### src/rtl/pipeline_result_accumulator_if.sv
// rtl/pipeline_result_accumulator_if.sv - input/output stream bundle for the result accumulator
interface pipeline_result_accumulator_if #(
    parameter int DW = 16,
    parameter int SW = 20
);
    logic          in_valid;
    logic [DW-1:0] in_data;
    logic          in_ready;
    logic          out_valid;
    logic          out_ready;
    logic [SW-1:0] out_sum;
    logic [DW-1:0] out_max;

    modport master (
        output in_valid, in_data, out_ready,
        input  in_ready, out_valid, out_sum, out_max
    );

    modport slave (
        input  in_valid, in_data, out_ready,
        output in_ready, out_valid, out_sum, out_max
    );
endinterface

### src/rtl/pipeline_result_accumulator.sv
// rtl/pipeline_result_accumulator.sv - windowed sum/max accumulator with single-entry output register
module pipeline_result_accumulator #(
    parameter int WIN = 4,
    parameter int DW  = 16,
    parameter int SW  = 20,
    parameter int CW  = 4
) (
    input  logic                          clk,
    input  logic                          rst,
    input  logic                          clear,
    pipeline_result_accumulator_if.slave  bus,
    output logic [CW-1:0]                 win_cnt
);

    logic [SW-1:0] acc_sum;
    logic [DW-1:0] acc_max;
    logic          last_slot;
    logic          take;
    logic [SW-1:0] next_sum;
    logic [DW-1:0] next_max;

    // Only the window-finishing sample has to wait for the output register to drain.
    assign last_slot    = (win_cnt == CW'(WIN - 1));
    assign bus.in_ready = !(last_slot && bus.out_valid && !bus.out_ready);
    assign take         = bus.in_valid && bus.in_ready && !clear;

    // The first sample of a window loads the max directly so a previous window never leaks in.
    always_comb begin
        next_sum = acc_sum + SW'(bus.in_data);
        next_max = acc_max;
        if (win_cnt == '0 || bus.in_data > acc_max) begin
            next_max = bus.in_data;
        end
    end

    // Accumulation, window completion and the output handshake share one register update.
    always_ff @(posedge clk) begin
        if (!rst) begin
            win_cnt       <= '0;
            acc_sum       <= '0;
            acc_max       <= '0;
            bus.out_valid <= 1'b0;
            bus.out_sum   <= '0;
            bus.out_max   <= '0;
        end else begin
            if (bus.out_valid && bus.out_ready) begin
                bus.out_valid <= 1'b0;
            end
            if (clear) begin
                win_cnt <= '0;
                acc_sum <= '0;
            end else if (take) begin
                if (last_slot) begin
                    bus.out_sum   <= next_sum;
                    bus.out_max   <= next_max;
                    bus.out_valid <= 1'b1;
                    win_cnt       <= '0;
                    acc_sum       <= '0;
                end else begin
                    acc_sum <= next_sum;
                    acc_max <= next_max;
                    win_cnt <= win_cnt + CW'(1);
                end
            end
        end
    end

endmodule

### src/flat_wrapper.sv
// flat-port wrapper written by rule: the top's interface ports become plain ports
module pipeline_result_accumulator_flat 
#(
    parameter int WIN = 4,
    parameter int DW  = 16,
    parameter int SW  = 20,
    parameter int CW  = 4
)
  (clk, rst, clear, win_cnt, bus_in_valid, bus_in_data, bus_out_ready, bus_in_ready, bus_out_valid, bus_out_sum, bus_out_max);
  pipeline_result_accumulator_if #(.DW(DW), .SW(SW)) bus_i ();
  input  logic clk;
  input  logic rst;
  input  logic clear;
  output logic [CW-1:0] win_cnt;
  input wire logic [$bits(bus_i.in_valid)-1:0] bus_in_valid;
  input wire logic [$bits(bus_i.in_data)-1:0] bus_in_data;
  input wire logic [$bits(bus_i.out_ready)-1:0] bus_out_ready;
  output wire logic [$bits(bus_i.in_ready)-1:0] bus_in_ready;
  output wire logic [$bits(bus_i.out_valid)-1:0] bus_out_valid;
  output wire logic [$bits(bus_i.out_sum)-1:0] bus_out_sum;
  output wire logic [$bits(bus_i.out_max)-1:0] bus_out_max;
  assign bus_i.in_valid = bus_in_valid;
  assign bus_i.in_data = bus_in_data;
  assign bus_i.out_ready = bus_out_ready;
  assign bus_in_ready = bus_i.in_ready;
  assign bus_out_valid = bus_i.out_valid;
  assign bus_out_sum = bus_i.out_sum;
  assign bus_out_max = bus_i.out_max;
  pipeline_result_accumulator #(.WIN(WIN), .DW(DW), .SW(SW), .CW(CW)) u_core (.clk(clk), .rst(rst), .clear(clear), .bus(bus_i), .win_cnt(win_cnt));
endmodule
### config.mk
export PLATFORM = ihp-sg13g2
export DESIGN_NAME = pipeline_result_accumulator_flat
export DESIGN_NICKNAME = d
export VERILOG_FILES = /design/src/rtl/pipeline_result_accumulator_if.sv /design/src/rtl/pipeline_result_accumulator.sv /design/src/flat_wrapper.sv
export SDC_FILE = /design/constraint.sdc
export NUM_CORES = 1
export LEC_CHECK = 0
export ABC_AREA = 0
export BUFFER_PORTS_ARGS = -buffer_cell sg13g2_buf_2
export CAP_MARGIN = 40
export CORE_AREA = 18 18 152 155
export CTS_CLUSTER_DIAMETER = 40
export DETAILED_ROUTE_END_ITERATION = 10
export DIE_AREA = 0 0 170 173
export PLACE_DENSITY_LB_ADDON = 0.2
export SYNTH_ARGS = -nofsm -noshare
export SYNTH_HDL_FRONTEND = slang
export SYNTH_SLANG_ARGS = --single-unit
### constraint.sdc
create_clock -name clk -period 5.7 [get_ports clk]
set_clock_uncertainty 0.2 [all_clocks]
set_input_delay 0.285 -clock clk [delete_from_list [all_inputs] [get_ports clk]]
set_output_delay 0.285 -clock clk [all_outputs]
set_load 0.02 [all_outputs]
==> results of run 1 <==
==> placed cells by master, fill, tap and decap left out, types with 9 or more instances in the layout <==
master | synthesis | final
nand2b_1 | 26 | 26
tiehi | 1 | 77
a21o_1 | 18 | 18
nor4_1 | 14 | 14
and2_1 | 22 | 22
o21ai_1 | 81 | 81
nor2b_1 | 23 | 23
buf_2 | 4 | 62
a22oi_1 | 10 | 10
dlygate4sd3_1 | 0 | 9
a221oi_1 | 13 | 13
buf_1 | 39 | 50
inv_1 | 17 | 20
nor3_1 | 18 | 18
nor2_1 | 30 | 30
nand2_1 | 54 | 54
nand4_1 | 14 | 14
xnor2_1 | 19 | 19
xor2_1 | 16 | 16
buf_8 | 10 | 16
nand3_1 | 38 | 38
or2_1 | 17 | 17
a21oi_1 | 65 | 65
dfrbpq_1 | 77 | 77
==> cell families (layout without fill, tap and decap cells) <==
logic type / count (synthesis) / count (layout) / share of synthesized area
other: 1 / 77 / 0.0007519
XOR/XNOR: 35 / 35 / 0.05263
buffers and inverters: 80 / 159 / 0.08459
flip-flops: 77 / 77 / 0.3908
AO/OA/AOI/OAI: 188 / 188 / 0.1932
AND/OR/NAND/NOR: 287 / 287 / 0.2724
multiplexers: 3 / 3 / 0.005639
==> metal layers <==
metal   vias to the layer above  wire [µm]  part of all wire  GRT usage
Metal1                     2632          -                 -          -
Metal2                     2251      10140              0.52     0.2388
Metal3                      177       8101              0.42     0.1349
Metal4                        9       1023             0.053   0.004543
Metal5                        -         60            0.0031          0
==> flip-flops by register name, summed over array words and instances, names as in the netlist <==
| signal | cells |
|---|---|
| u_core.win_cnt | 4 |
| u_core.bus.out_sum | 20 |
| u_core.acc_max | 16 |
| u_core.acc_sum | 20 |
| u_core.bus.out_max | 16 |
| u_core.bus.out_valid | 1 |
==> area by class of cell <==
cell class	instances	area [µm²]	share of cell area
tie cells	77	558.8	0.05095
inverters	18	99.79	0.009098
multi-input cells	513	5057	0.4610
repair buffers	121	1072	0.09777
flip-flops and latches	77	3772	0.3439
clock inverters	3	16.33	0.001489
clock buffers	17	391.9	0.03573
==> worst min path at each step <==
stage / from / to
floorplan: u_core.acc_max[9]$_SDFFE_PN0P_ / u_core.acc_max[9]$_SDFFE_PN0P_
finish: bus_in_data[5] / u_core.acc_max[5]$_SDFFE_PN0P_
global placement: u_core.bus.out_max[9]$_SDFFE_PN0P_ / u_core.bus.out_max[9]$_SDFFE_PN0P_
CTS: bus_in_data[5] / u_core.acc_max[5]$_SDFFE_PN0P_
detailed placement: u_core.bus.out_max[12]$_SDFFE_PN0P_ / u_core.bus.out_max[12]$_SDFFE_PN0P_
global route: bus_in_data[15] / u_core.bus.out_max[15]$_SDFFE_PN0P_
==> critical path, cell delays in order <==
cell,delay [ns]
dlygate4sd3_1,0.36
buf_2,0.09
buf_1,0.14
and2_1,0.13
nor4_1,0.29
nor4_1,0.13
a22oi_1,0.20
a21o_1,0.16
nand4_1,0.24
a22oi_1,0.34
or2_1,0.16
nand4_1,0.10
==> power by group <==
part | total, mW | internal (mW) | switching, mW
Combinational | 0.109 | 0.0411 | 0.0674
Clock | 0.360 | 0.213 | 0.147
Sequential | 0.748 | 0.741 | 0.00673
==> impl_results.html, run 1 <==
<table>
<tr><th>Metric</th><th>Value</th></tr>
<tr><th colspan="2">Clock tree</th></tr>
<tr><td>Clock-pin slew of the registers on the worst-case setup and hold paths</td><td>0.04 ns</td></tr>
<tr><td>Number of buffers inserted during clock tree synthesis</td><td>17</td></tr>
<tr><td>Clock latency on the worst-skew pair</td><td>0.34 ns</td></tr>
<tr><td>Setup fix buffers added after clock tree synthesis</td><td>0</td></tr>
<tr><td>Clock Sink Count</td><td>77</td></tr>
<tr><td>TritonCTS clock tree</td><td>built</td></tr>
<tr><td>Cts-stage hold buffer count</td><td>9</td></tr>
<tr><td>Clock Path Buffers</td><td>2</td></tr>
<tr><td>Root cell of the clock tree</td><td>buf_4</td></tr>
<tr><td>Deepest level of the CTS H-tree</td><td>4</td></tr>
<tr><td>Post-cts resize count</td><td>0</td></tr>
<tr><th colspan="2">Place</th></tr>
<tr><td>Number of buffers inserted by port buffering</td><td>62</td></tr>
<tr><td>Place WS</td><td>3.128 ns</td></tr>
<tr><td>Post-DP HPWL</td><td>15.34 mm</td></tr>
<tr><td>Cell Area, Placed</td><td>10,410 µm²</td></tr>
<tr><td>Last weighted congestion value of the routability-driven placer</td><td>0.5106</td></tr>
<tr><td>Placed cell count</td><td>797</td></tr>
<tr><th colspan="2">Die</th></tr>
<tr><td>Chip Width</td><td>170 µm</td></tr>
<tr><td>Num rows</td><td>36</td></tr>
<tr><td>Effective utilization at floorplan</td><td>0.5316</td></tr>
<tr><td>Die outline height</td><td>173 µm</td></tr>
<tr><td>Total number of tap cells</td><td>0</td></tr>
<tr><td>Area of the core</td><td>18,160 µm²</td></tr>
<tr><td>Die ar.</td><td>29,410 µm²</td></tr>
<tr><td>Number of top-level design ports</td><td>63</td></tr>
<tr><th colspan="2">Pwr</th></tr>
<tr><td>Power Total</td><td>1.216 mW</td></tr>
<tr><td>Maximum resistive drop on vdd</td><td>0.004551 V</td></tr>
<tr><td>P_leak</td><td>491.4 nW</td></tr>
<tr><td>Total power per unit cell area</td><td>110.9 nW/µm²</td></tr>
<tr><th colspan="2">Global route</th></tr>
<tr><td>Largest net degree at the start of global routing</td><td>17</td></tr>
<tr><td>Initial antenna violation count</td><td>0</td></tr>
<tr><td>Overflow left after global routing</td><td>0</td></tr>
<tr><td>Via count of the first global-routing pass</td><td>5,078</td></tr>
<tr><td>Tot GR Track Use</td><td>0.09177</td></tr>
<tr><td>Global-route wire length before repair</td><td>31.77 mm</td></tr>
<tr><th colspan="2">Detailed routing</th></tr>
<tr><td>Vias per inst</td><td>6.137</td></tr>
<tr><td>Wirelength per Cell</td><td>23.40 µm</td></tr>
<tr><td>Routed Antenna Nets</td><td>0</td></tr>
<tr><td>Starting DRC count in detailed routing</td><td>395</td></tr>
<tr><td>Via count</td><td>5,069</td></tr>
<tr><td>Number of remaining DRC errors</td><td>0</td></tr>
<tr><td>First drt pass iteration count</td><td>5</td></tr>
<tr><td>Total routed wirelength</td><td>19.33 mm</td></tr>
<tr><th colspan="2">Outcome</th></tr>
<tr><td>Violations in the final reports</td><td>fanout limit</td></tr>
<tr><td>Status</td><td>finished with violations</td></tr>
<tr><th colspan="2">STA</th></tr>
<tr><td>Max-fanout violation count</td><td>1</td></tr>
<tr><td>Final worst-path setup slack</td><td>3.093 ns</td></tr>
<tr><td>Final setup viols</td><td>0</td></tr>
<tr><td>Post-route fraction of the period consumed by the critical path</td><td>0.4573</td></tr>
<tr><td>Total count of max-transition violations in the final report</td><td>0</td></tr>
<tr><td>Worst hold slack</td><td>0.02810 ns</td></tr>
<tr><td>Setup TNS</td><td>0 ns</td></tr>
<tr><td>Achievable Freq</td><td>383.6 MHz</td></tr>
<tr><td>Final critical-path required period</td><td>2.607 ns</td></tr>
<tr><td>Worst slew margin</td><td>0.8595</td></tr>
<tr><td>Total count of hold-check failures in the final report</td><td>0</td></tr>
<tr><td>Transition time at the pin with the least slew margin</td><td>0.3523 ns</td></tr>
<tr><td>RSZ-0062 raised after global routing</td><td>no</td></tr>
<tr><th colspan="2">Setup path</th></tr>
<tr><td>Setup crit start</td><td>bus_in_data[10]</td></tr>
<tr><td>Endpoint of the worst register-to-register path</td><td>u_core.bus.out_sum[19]$_SDFFE_PN0P_</td></tr>
<tr><td>Capturing instance or port of the critical path</td><td>u_core.bus.out_sum[19]$_SDFFE_PN0P_</td></tr>
<tr><td>Startpoint of the worst-slack reg-to-reg timing path</td><td>u_core.acc_sum[10]$_SDFFE_PP0P_</td></tr>
<tr><td>Data required time at the worst endpoint</td><td>5.71 ns</td></tr>
<tr><td>Crit path arrival time</td><td>2.62 ns</td></tr>
<tr><td>Cells on worst reg2reg path</td><td>10</td></tr>
<tr><td>Critical Path Fanout Max</td><td>8</td></tr>
<tr><td>Element type at the critical path end</td><td>register</td></tr>
<tr><td>Worst setup path category</td><td>input pin to register</td></tr>
<tr><td>Setup slack of the worst register-to-register path</td><td>3.30 ns</td></tr>
<tr><td>Crit path launch type</td><td>input pin</td></tr>
<tr><th colspan="2">Final layout</th></tr>
<tr><td>Non-filler instance count after layout</td><td>826</td></tr>
<tr><td>Diode insertion count for antenna repair</td><td>0</td></tr>
<tr><td>Count of filler cells inserted in the layout</td><td>1,029</td></tr>
<tr><td>Share of the core filled with cells</td><td>0.6040</td></tr>
<tr><td>Ratio of cells with drive above 1 in the final layout</td><td>0.1102</td></tr>
<tr><td>Finished Cell Area</td><td>10,970 µm²</td></tr>
<tr><td>Synthesis-to-finish area growth</td><td>13.63%</td></tr>
<tr><td>Post-layout net count</td><td>846</td></tr>
<tr><th colspan="2">Logic synthesis</th></tr>
<tr><td>Library cell with the highest instance count after synthesis</td><td>o21ai_1</td></tr>
<tr><td>Commonest cells in the synthesized netlist</td><td>o21ai_1 (81), dfrbpq_1 (77), a21oi_1 (65)</td></tr>
<tr><td>Main flop type after synthesis</td><td>dfrbpq_1</td></tr>
<tr><td>Instance count of the mapped netlist</td><td>671</td></tr>
<tr><td>Area share of the largest cell type after synthesis</td><td>0.3908</td></tr>
<tr><td>Post-synth cell types</td><td>38</td></tr>
<tr><td>Cell type with the highest aggregate area in the netlist</td><td>dfrbpq_1</td></tr>
<tr><td>Count of state elements after synthesis</td><td>77</td></tr>
<tr><td>Yosys synthesis warning count</td><td>1</td></tr>
<tr><td>Avg Cell Area, Syn</td><td>14.39 µm²</td></tr>
<tr><td>Synth area leaders</td><td>dfrbpq_1 (39%), o21ai_1 (7.6%), a21oi_1 (6.1%)</td></tr>
<tr><td>Sequential area share after synthesis</td><td>0.3908</td></tr>
<tr><td>Synthesized area</td><td>9653 µm²</td></tr>
<tr><th colspan="2">Job</th></tr>
<tr><td>Max-capacitance violation count</td><td>0</td></tr>
<tr><th colspan="2">Hold path</th></tr>
<tr><td>WHS Path Cells</td><td>3</td></tr>
<tr><td>Class of the tightest hold or removal check</td><td>input pin to register</td></tr>
</table>
No activity file was read; power rests on OpenSTA's default activity.
==> inputs of run 2 (changes only) <==
Settings changed: CORE_AREA 18 18 152 155 to 18 18 153 156, DIE_AREA 0 0 170 173 to 0 0 171 174.
Clock period 5.7 ns to 2.2 ns, I/O delays scaled along.
==> impl_results.html, run 2 (synthesis gave the netlist of run 1 again) <==
<table>
<tr><th>Metric</th><th>Value</th></tr>
<tr><th colspan="2">Outcome</th></tr>
<tr><td>Status</td><td>finished with violations</td></tr>
<tr><td>Violations in the final reports</td><td>fanout limit</td></tr>
<tr><th colspan="2">Clock tree</th></tr>
<tr><td>Root cell of the clock tree</td><td>buf_4</td></tr>
<tr><td>Clock Sink Count</td><td>77 (unchanged)</td></tr>
<tr><td>Number of buffers inserted during clock tree synthesis</td><td>17 (unchanged)</td></tr>
<tr><td>Clock Path Buffers</td><td>2 (unchanged)</td></tr>
<tr><td>TritonCTS clock tree</td><td>built</td></tr>
<tr><td>Clock-pin slew of the registers on the worst-case setup and hold paths</td><td>0.03 ns (about the same)</td></tr>
<tr><td>Clock latency on the worst-skew pair</td><td>0.34 ns (about the same)</td></tr>
<tr><td>Deepest level of the CTS H-tree</td><td>4 (unchanged)</td></tr>
<tr><th colspan="2">Setup path</th></tr>
<tr><td>Crit path launch type</td><td>input pin</td></tr>
<tr><td>Setup crit start</td><td>bus_in_data[7]</td></tr>
<tr><td>Critical Path Fanout Max</td><td>6 (-2)</td></tr>
<tr><td>Element type at the critical path end</td><td>register</td></tr>
<tr><td>Startpoint of the worst-slack reg-to-reg timing path</td><td>u_core.acc_sum[6]$_SDFFE_PP0P_</td></tr>
<tr><td>Crit path arrival time</td><td>2.15 ns (-0.47 ns)</td></tr>
<tr><td>Data required time at the worst endpoint</td><td>2.23 ns (-3.48 ns)</td></tr>
<tr><td>Setup slack of the worst register-to-register path</td><td>0.14 ns (-3.16 ns)</td></tr>
<tr><td>Worst setup path category</td><td>input pin to register</td></tr>
<tr><th colspan="2">Detailed routing</th></tr>
<tr><td>Routed Antenna Nets</td><td>0 (unchanged)</td></tr>
<tr><td>Vias per inst</td><td>6.057 (-1.3%)</td></tr>
<tr><td>Routed Metal4 length</td><td>759 µm (-26%)</td></tr>
<tr><td>Wirelength per Cell</td><td>23.17 µm (-0.97%)</td></tr>
<tr><td>Starting DRC count in detailed routing</td><td>293 (-26%)</td></tr>
<tr><td>Routed Metal2 length</td><td>10.78 mm (+6.2%)</td></tr>
<tr><td>First drt pass iteration count</td><td>5 (unchanged)</td></tr>
<tr><td>Number of remaining DRC errors</td><td>0 (unchanged)</td></tr>
<tr><td>Total routed wirelength</td><td>19.88 mm (+2.9%)</td></tr>
<tr><td>Via count</td><td>5,197 (+2.5%)</td></tr>
<tr><td>Routed wl Metal3</td><td>8.302 mm (+2.5%)</td></tr>
<tr><th colspan="2">Final layout</th></tr>
<tr><td>Count of filler cells inserted in the layout</td><td>990 (-3.8%)</td></tr>
<tr><td>Most common cell after layout, fill and taps aside</td><td>o21ai_1</td></tr>
<tr><td>Ratio of cells with drive above 1 in the final layout</td><td>0.1282 (+0.01804)</td></tr>
<tr><td>Diode insertion count for antenna repair</td><td>0 (unchanged)</td></tr>
<tr><td>Leading cell types in the layout, fill and taps excluded</td><td>o21ai_1 (81), tiehi (77), dfrbpq_1 (75)</td></tr>
<tr><td>Synthesis-to-finish area growth</td><td>18.16%</td></tr>
<tr><td>Post-layout net count</td><td>878 (+3.8%)</td></tr>
<tr><td>Registers with the highest flip-flop counts</td><td>u_core.acc_sum x20, u_core.bus.out_sum x20</td></tr>
<tr><th colspan="2">Die</th></tr>
<tr><td>Die outline height</td><td>174 µm (+0.58%)</td></tr>
<tr><td>Num rows</td><td>36 (unchanged)</td></tr>
<tr><td>Effective utilization at floorplan</td><td>0.5278 (-0.003797)</td></tr>
<tr><td>Total number of tap cells</td><td>0 (unchanged)</td></tr>
<tr><td>Area of the core</td><td>18,290 µm² (+0.72%)</td></tr>
<tr><td>Number of top-level design ports</td><td>63 (unchanged)</td></tr>
<tr><td>Chip Width</td><td>171 µm (+0.59%)</td></tr>
<tr><td>Die ar.</td><td>29,750 µm² (+1.2%)</td></tr>
<tr><th colspan="2">STA</th></tr>
<tr><td>Achievable Freq</td><td>470.5 MHz</td></tr>
<tr><td>Final worst-path setup slack</td><td>0.07463 ns (-3.018 ns)</td></tr>
<tr><td>Final setup viols</td><td>0 (unchanged)</td></tr>
<tr><td>Final critical-path required period</td><td>2.125 ns</td></tr>
<tr><td>Post-route fraction of the period consumed by the critical path</td><td>0.9661</td></tr>
<tr><td>Worst slew margin</td><td>0.8792 (+0.01967)</td></tr>
<tr><td>Total count of max-transition violations in the final report</td><td>0 (unchanged)</td></tr>
<tr><td>Max-fanout violation count</td><td>1 (unchanged)</td></tr>
<tr><td>Transition time at the pin with the least slew margin</td><td>0.3029 ns (-0.04933 ns)</td></tr>
<tr><td>Total count of hold-check failures in the final report</td><td>0 (unchanged)</td></tr>
<tr><th colspan="2">Global route</th></tr>
<tr><td>Global-route wire length before repair</td><td>31.81 mm (+0.14%)</td></tr>
<tr><td>Initial antenna violation count</td><td>0 (unchanged)</td></tr>
<tr><td>Overflow left after global routing</td><td>0 (unchanged)</td></tr>
<tr><td>Largest net degree at the start of global routing</td><td>17 (unchanged)</td></tr>
<tr><td>Via count of the first global-routing pass</td><td>5,034 (-0.87%)</td></tr>
<tr><td>Tot GR Track Use</td><td>0.09100 (-0.0007688)</td></tr>
<tr><th colspan="2">Hold path</th></tr>
<tr><td>Startpoint of the lowest-slack hold path</td><td>u_core.bus.out_max[7]$_SDFFE_PN0P_</td></tr>
<tr><td>Class of the tightest hold or removal check</td><td>register to register</td></tr>
<tr><th colspan="2">Place</th></tr>
<tr><td>Place WS</td><td>-0.05174 ns (-3.179 ns)</td></tr>
<tr><td>Post-DP HPWL</td><td>15.66 mm (+2.1%)</td></tr>
<tr><td>Last weighted congestion value of the routability-driven placer</td><td>0.4852 (-5.0%)</td></tr>
<tr><td>Number of buffers inserted by port buffering</td><td>62 (unchanged)</td></tr>
<tr><th colspan="2">Pwr</th></tr>
<tr><td>P_leak</td><td>485.3 nW (-1.2%)</td></tr>
<tr><td>Power Total</td><td>3.177 mW (+160%)</td></tr>
<tr><td>Maximum resistive drop on vdd</td><td>0.003241 V (-29%)</td></tr>
<tr><td>Total power per unit cell area</td><td>278.6 nW/µm² (+150%)</td></tr>
<tr><th colspan="2">Job</th></tr>
<tr><td>Max-capacitance violation count</td><td>0 (unchanged)</td></tr>
</table>
run 2: path summary, 6_finish.rpt:
check	cells past startpoint	end
setup / recovery	13	u_core.acc_sum[17]$_SDFFE_PP0P_
hold / removal	2	u_core.bus.out_max[7]$_SDFFE_PN0P_
setup reg to reg	12	u_core.acc_sum[17]$_SDFFE_PP0P_
hold reg to reg	2	u_core.bus.out_max[7]$_SDFFE_PN0P_
run 2: metrics by stage:
stage	setup TNS, ns	utilization	std cells	instance area, µm²	hold WS (ns)
2_1_floorplan	0	-	747	10200	0.04531
3_3_place_gp	0	0.5735	807	10490	0.07659
3_5_place_dp	-0.1454	0.5735	807	10490	0.08049
4_1_cts	0	0.6151	849	11250	0.08741
5_1_grt	-0.005042	0.6236	858	11410	0.08231
6_report	0	0.6236	858	11410	0.08424
run 2: layer usage:
| layer | GRT usage | share of wire |
|---|---|---|
| Metal5 | 0 | 0.0022 |
| Metal4 | 0.003429 | 0.038 |
| Metal3 | 0.1358 | 0.42 |
| Metal2 | 0.2350 | 0.54 |
run 2: worst max-delay path: stages:
cell           delay [ns]
buf_2                0.09
dlygate4sd3_1        0.44
xnor2_1              0.14
or3_2                0.20
a21oi_1              0.19
o21ai_1              0.12
buf_1                0.08
nor4_1               0.16
nand3b_1             0.17
a22oi_1              0.10
buf_2                0.11
a21o_1               0.11
a21o_1               0.11
run 2: timing repair:
| action | CTS | global route |
|---|---|---|
| setup buffers | 1 | 9 |
| setup endpoints to repair | 5 | 38 |
| gates resized for setup | 0 | 13 |
| pin swaps | 1 | 10 |
| hold endpoints to repair | 52 | 0 |
| hold buffers | 21 | 0 |
run 2: final cells by class:
type                    instances  area [µm²]  share of cell area
clock buffers                  17       391.9             0.03436
clock inverters                 3       16.33            0.001432
inverters                      18       99.79            0.008750
multi-input cells             513        5135              0.4502
flip-flops and latches         77        3776              0.3311
tie cells                      77       558.8             0.04900
repair buffers                153        1428              0.1252
run 2: power breakdown:
part	internal [mW]	total [mW]	switching (mW)
combinational	0.124	0.309	0.185
sequential	1.92	1.94	0.0169
clock	0.553	0.932	0.379
total	2.60	3.18	0.580
==> inputs of run 3 (changes only) <==
Settings changed: CORE_AREA 18 18 153 156 to 25 25 160 163, DIE_AREA 0 0 171 174 to 0 0 185 188, SETUP_SLACK_MARGIN from default to 0.5.
==> impl_results.html, run 3 (synthesis gave the netlist of run 1 again) <==
<table>
<tr><th>Metric</th><th>Value</th></tr>
<tr><th colspan="2">Outcome</th></tr>
<tr><td>Status</td><td>finished with violations</td></tr>
<tr><td>Violations in the final reports</td><td>fanout limit</td></tr>
<tr><th colspan="2">Pwr</th></tr>
<tr><td>Maximum resistive drop on vdd</td><td>0.004434 V (+37%)</td></tr>
<tr><td>P_leak</td><td>436.2 nW (-10%)</td></tr>
<tr><td>Total power per unit cell area</td><td>264.4 nW/µm² (-5.1%)</td></tr>
<tr><th colspan="2">Setup path</th></tr>
<tr><td>Setup slack of the worst register-to-register path</td><td>0.16 ns (+0.02 ns)</td></tr>
<tr><td>Worst setup path category</td><td>register to register</td></tr>
<tr><td>Element type at the critical path end</td><td>register</td></tr>
<tr><td>Critical Path Fanout Max</td><td>5 (-1)</td></tr>
<tr><td>Startpoint of the worst-slack reg-to-reg timing path</td><td>u_core.acc_sum[7]$_SDFFE_PP0P_</td></tr>
<tr><td>Cells on worst reg2reg path</td><td>12 (unchanged)</td></tr>
<tr><td>Crit path launch type</td><td>register</td></tr>
<tr><td>Crit path arrival time</td><td>2.06 ns (-0.09 ns)</td></tr>
<tr><td>Data required time at the worst endpoint</td><td>2.21 ns (-0.02 ns)</td></tr>
<tr><td>Endpoint of the worst register-to-register path</td><td>u_core.bus.out_sum[17]$_SDFFE_PN0P_</td></tr>
<tr><th colspan="2">Place</th></tr>
<tr><td>Post-DP HPWL</td><td>16.16 mm (+3.3%)</td></tr>
<tr><td>Number of buffers inserted by port buffering</td><td>62 (unchanged)</td></tr>
<tr><td>Last weighted congestion value of the routability-driven placer</td><td>0.4946 (+1.9%)</td></tr>
<tr><td>Place WS</td><td>-0.09743 ns (-0.04569 ns)</td></tr>
<tr><th colspan="2">STA</th></tr>
<tr><td>Final worst-path setup slack</td><td>0.1593 ns (+0.08466 ns)</td></tr>
<tr><td>Worst slew margin</td><td>0.8854 (+0.006171)</td></tr>
<tr><td>Setup TNS</td><td>0 ns (unchanged)</td></tr>
<tr><td>Max-fanout violation count</td><td>1 (unchanged)</td></tr>
<tr><td>Total count of hold-check failures in the final report</td><td>0 (unchanged)</td></tr>
<tr><td>Post-route fraction of the period consumed by the critical path</td><td>0.9276 (-0.03848)</td></tr>
<tr><td>Worst hold slack</td><td>0.02131 ns (-0.06293 ns)</td></tr>
<tr><td>Final critical-path required period</td><td>2.041 ns (-0.08466 ns)</td></tr>
<tr><td>Final setup viols</td><td>0 (unchanged)</td></tr>
<tr><td>RSZ-0062 raised after global routing</td><td>yes</td></tr>
<tr><td>Achievable Freq</td><td>490.0 MHz (+4.1%)</td></tr>
<tr><td>Transition time at the pin with the least slew margin</td><td>0.2875 ns (-0.01547 ns)</td></tr>
<tr><td>Total count of max-transition violations in the final report</td><td>0 (unchanged)</td></tr>
<tr><th colspan="2">Detailed routing</th></tr>
<tr><td>Total routed wirelength</td><td>23.46 mm (+18%)</td></tr>
<tr><td>Starting DRC count in detailed routing</td><td>442 (+51%)</td></tr>
<tr><td>Via count</td><td>5,759 (+11%)</td></tr>
<tr><td>Number of remaining DRC errors</td><td>0 (unchanged)</td></tr>
<tr><td>Vias per inst</td><td>6.088 (+0.51%)</td></tr>
<tr><td>Wirelength per Cell</td><td>24.79 µm (+7.0%)</td></tr>
<tr><td>Routed Antenna Nets</td><td>0 (unchanged)</td></tr>
<tr><td>First drt pass iteration count</td><td>5 (unchanged)</td></tr>
<tr><th colspan="2">Die</th></tr>
<tr><td>Total number of tap cells</td><td>0 (unchanged)</td></tr>
<tr><td>Die ar.</td><td>34,780 µm² (+17%)</td></tr>
<tr><td>Number of top-level design ports</td><td>63 (unchanged)</td></tr>
<tr><td>Area of the core</td><td>18,290 µm² (unchanged)</td></tr>
<tr><td>Chip Width</td><td>185 µm (+8.2%)</td></tr>
<tr><td>Num rows</td><td>36 (unchanged)</td></tr>
<tr><td>Effective utilization at floorplan</td><td>0.5278 (unchanged)</td></tr>
<tr><td>Die outline height</td><td>188 µm (+8.0%)</td></tr>
<tr><th colspan="2">Hold path</th></tr>
<tr><td>Startpoint of the lowest-slack hold path</td><td>bus_in_data[11]</td></tr>
<tr><td>Class of the tightest hold or removal check</td><td>input pin to register</td></tr>
<tr><td>Hold endpoint</td><td>u_core.acc_sum[11]$_SDFFE_PP0P_</td></tr>
<tr><td>WHS Path Cells</td><td>4 (+2)</td></tr>
<tr><th colspan="2">Global route</th></tr>
<tr><td>Tot GR Track Use</td><td>0.09095 (about the same)</td></tr>
<tr><td>Via count of the first global-routing pass</td><td>5,503 (+9.3%)</td></tr>
<tr><td>Overflow left after global routing</td><td>0 (unchanged)</td></tr>
<tr><td>Global-route wire length before repair</td><td>36.49 mm (+15%)</td></tr>
<tr><td>Largest net degree at the start of global routing</td><td>17 (unchanged)</td></tr>
<tr><td>Initial antenna violation count</td><td>0 (unchanged)</td></tr>
<tr><th colspan="2">Final layout</th></tr>
<tr><td>Share of the core filled with cells</td><td>0.6885 (+0.06488)</td></tr>
<tr><td>Ratio of cells with drive above 1 in the final layout</td><td>0.2019 (+0.07370)</td></tr>
<tr><td>Most common cell after layout, fill and taps aside</td><td>buf_1</td></tr>
<tr><td>Diode insertion count for antenna repair</td><td>0 (unchanged)</td></tr>
<tr><td>Count of filler cells inserted in the layout</td><td>896 (-9.5%)</td></tr>
<tr><td>Leading cell types in the layout, fill and taps excluded</td><td>buf_1 (114), buf_2 (86), o21ai_1 (81)</td></tr>
<tr><td>Post-layout net count</td><td>959 (+9.2%)</td></tr>
<tr><td>Registers with the highest flip-flop counts</td><td>u_core.acc_sum x20, u_core.bus.out_sum x20</td></tr>
<tr><td>Synthesis-to-finish area growth</td><td>30.45%</td></tr>
<tr><th colspan="2">Clock tree</th></tr>
<tr><td>Root cell of the clock tree</td><td>buf_4</td></tr>
<tr><td>Clock latency on the worst-skew pair</td><td>0.34 ns (about the same)</td></tr>
<tr><td>TritonCTS clock tree</td><td>built</td></tr>
<tr><td>Clock-pin slew of the registers on the worst-case setup and hold paths</td><td>0.04 ns (about the same)</td></tr>
<tr><td>Clock Path Buffers</td><td>2 (unchanged)</td></tr>
<tr><td>Deepest level of the CTS H-tree</td><td>4 (unchanged)</td></tr>
<tr><td>Number of buffers inserted during clock tree synthesis</td><td>17 (unchanged)</td></tr>
<tr><td>Clock Sink Count</td><td>77 (unchanged)</td></tr>
<tr><th colspan="2">Job</th></tr>
<tr><td>Max-capacitance violation count</td><td>0 (unchanged)</td></tr>
</table>
==> run 3: cell count changes in the layout (fill, tap and decap cells not counted), moves of 5 or more <==
| cell | delta |
|---|---|
| dfrbpq_1 | -14 |
| buf_1 | +52 |
| buf_2 | +16 |
| nor3_2 | +5 |
| buf_8 | +12 |
| a21oi_2 | +15 |
| a21oi_1 | -15 |
| nor3_1 | -5 |
| dfrbpq_2 | +14 |
==> run 3: critical path, cell delays in order (launching register included) <==
cell      delay [ns]
dfrbpq_2        0.20
and2_2          0.11
a221oi_1        0.23
buf_1           0.12
a221oi_1        0.08
a22oi_1         0.18
a21o_1          0.16
nand3b_1        0.11
buf_4           0.11
a22oi_1         0.09
buf_2           0.11
xor2_1          0.13
a21oi_1         0.08
==> run 3: per-stage QoR <==
stage	cell area (µm²)	total power, mW	std cells
after floorplan	10510	2.198	747
final	12590	3.329	946
after global placement	10580	2.222	803
after global routing	12590	3.447	946
after CTS	12290	3.311	921
after detailed placement	10580	2.232	803
==> run 3: how the worst max path moves through the flow <==
| stage | depth (start not counted) | slack, ns | startpoint | end |
|---|---|---|---|---|
| 2_1_floorplan | 9 | 0.35 | u_core.acc_sum[7]$_SDFFE_PP0P_ | u_core.acc_sum[17]$_SDFFE_PP0P_ |
| 3_3_place_gp | 10 | 0.05 | bus_in_data[7] | u_core.bus.out_sum[19]$_SDFFE_PN0P_ |
| 3_5_place_dp | 10 | -0.1 | bus_in_data[7] | u_core.bus.out_sum[19]$_SDFFE_PN0P_ |
| 4_1_cts | 12 | 0.29 | u_core.acc_sum[8]$_SDFFE_PP0P_ | u_core.bus.out_sum[17]$_SDFFE_PN0P_ |
| 5_1_grt | 12 | 0.05 | u_core.acc_sum[7]$_SDFFE_PP0P_ | u_core.bus.out_sum[17]$_SDFFE_PN0P_ |
| 6_report | 12 | 0.16 | u_core.acc_sum[7]$_SDFFE_PP0P_ | u_core.bus.out_sum[17]$_SDFFE_PN0P_ |
==> run 3: routing by layer <==
layer   vias to the layer above  wire [µm]  global-route usage
Metal4                        7       1795            0.004810
Metal1                     2868          -                   -
Metal3                      280       9530              0.1305
Metal2                     2604      12110              0.2401
Metal5                        -         22                   0
==> run 3: power by group <==
part,internal (mW),switching (mW)
logic,0.183,0.218
registers,1.92,0.0165
clock network,0.588,0.401
total,2.69,0.635
==> run 3: layout make-up <==
| cell class | instances | area [µm²] | share of cell area |
|---|---|---|---|
| Multi-Input combinational cell | 513 | 5307 | 0.4215 |
| Sequential cell | 77 | 3801 | 0.3019 |
| Timing Repair Buffer | 234 | 2366 | 0.1879 |
| Tie cell | 77 | 558.8 | 0.04438 |
| Clock buffer | 24 | 442.7 | 0.03516 |
| Inverter | 18 | 99.79 | 0.007925 |
| Clock inverter | 3 | 16.33 | 0.001297 |
==> run 3: repair_timing <==
item / in CTS / in global routing
gates resized for setup: 54 / 25
setup buffers: 67 / 25
pin swaps: 64 / 55
endpoints found under the hold margin: 52 / 0
hold buffers: 24 / 0
endpoints found under the setup margin: 67 / 67
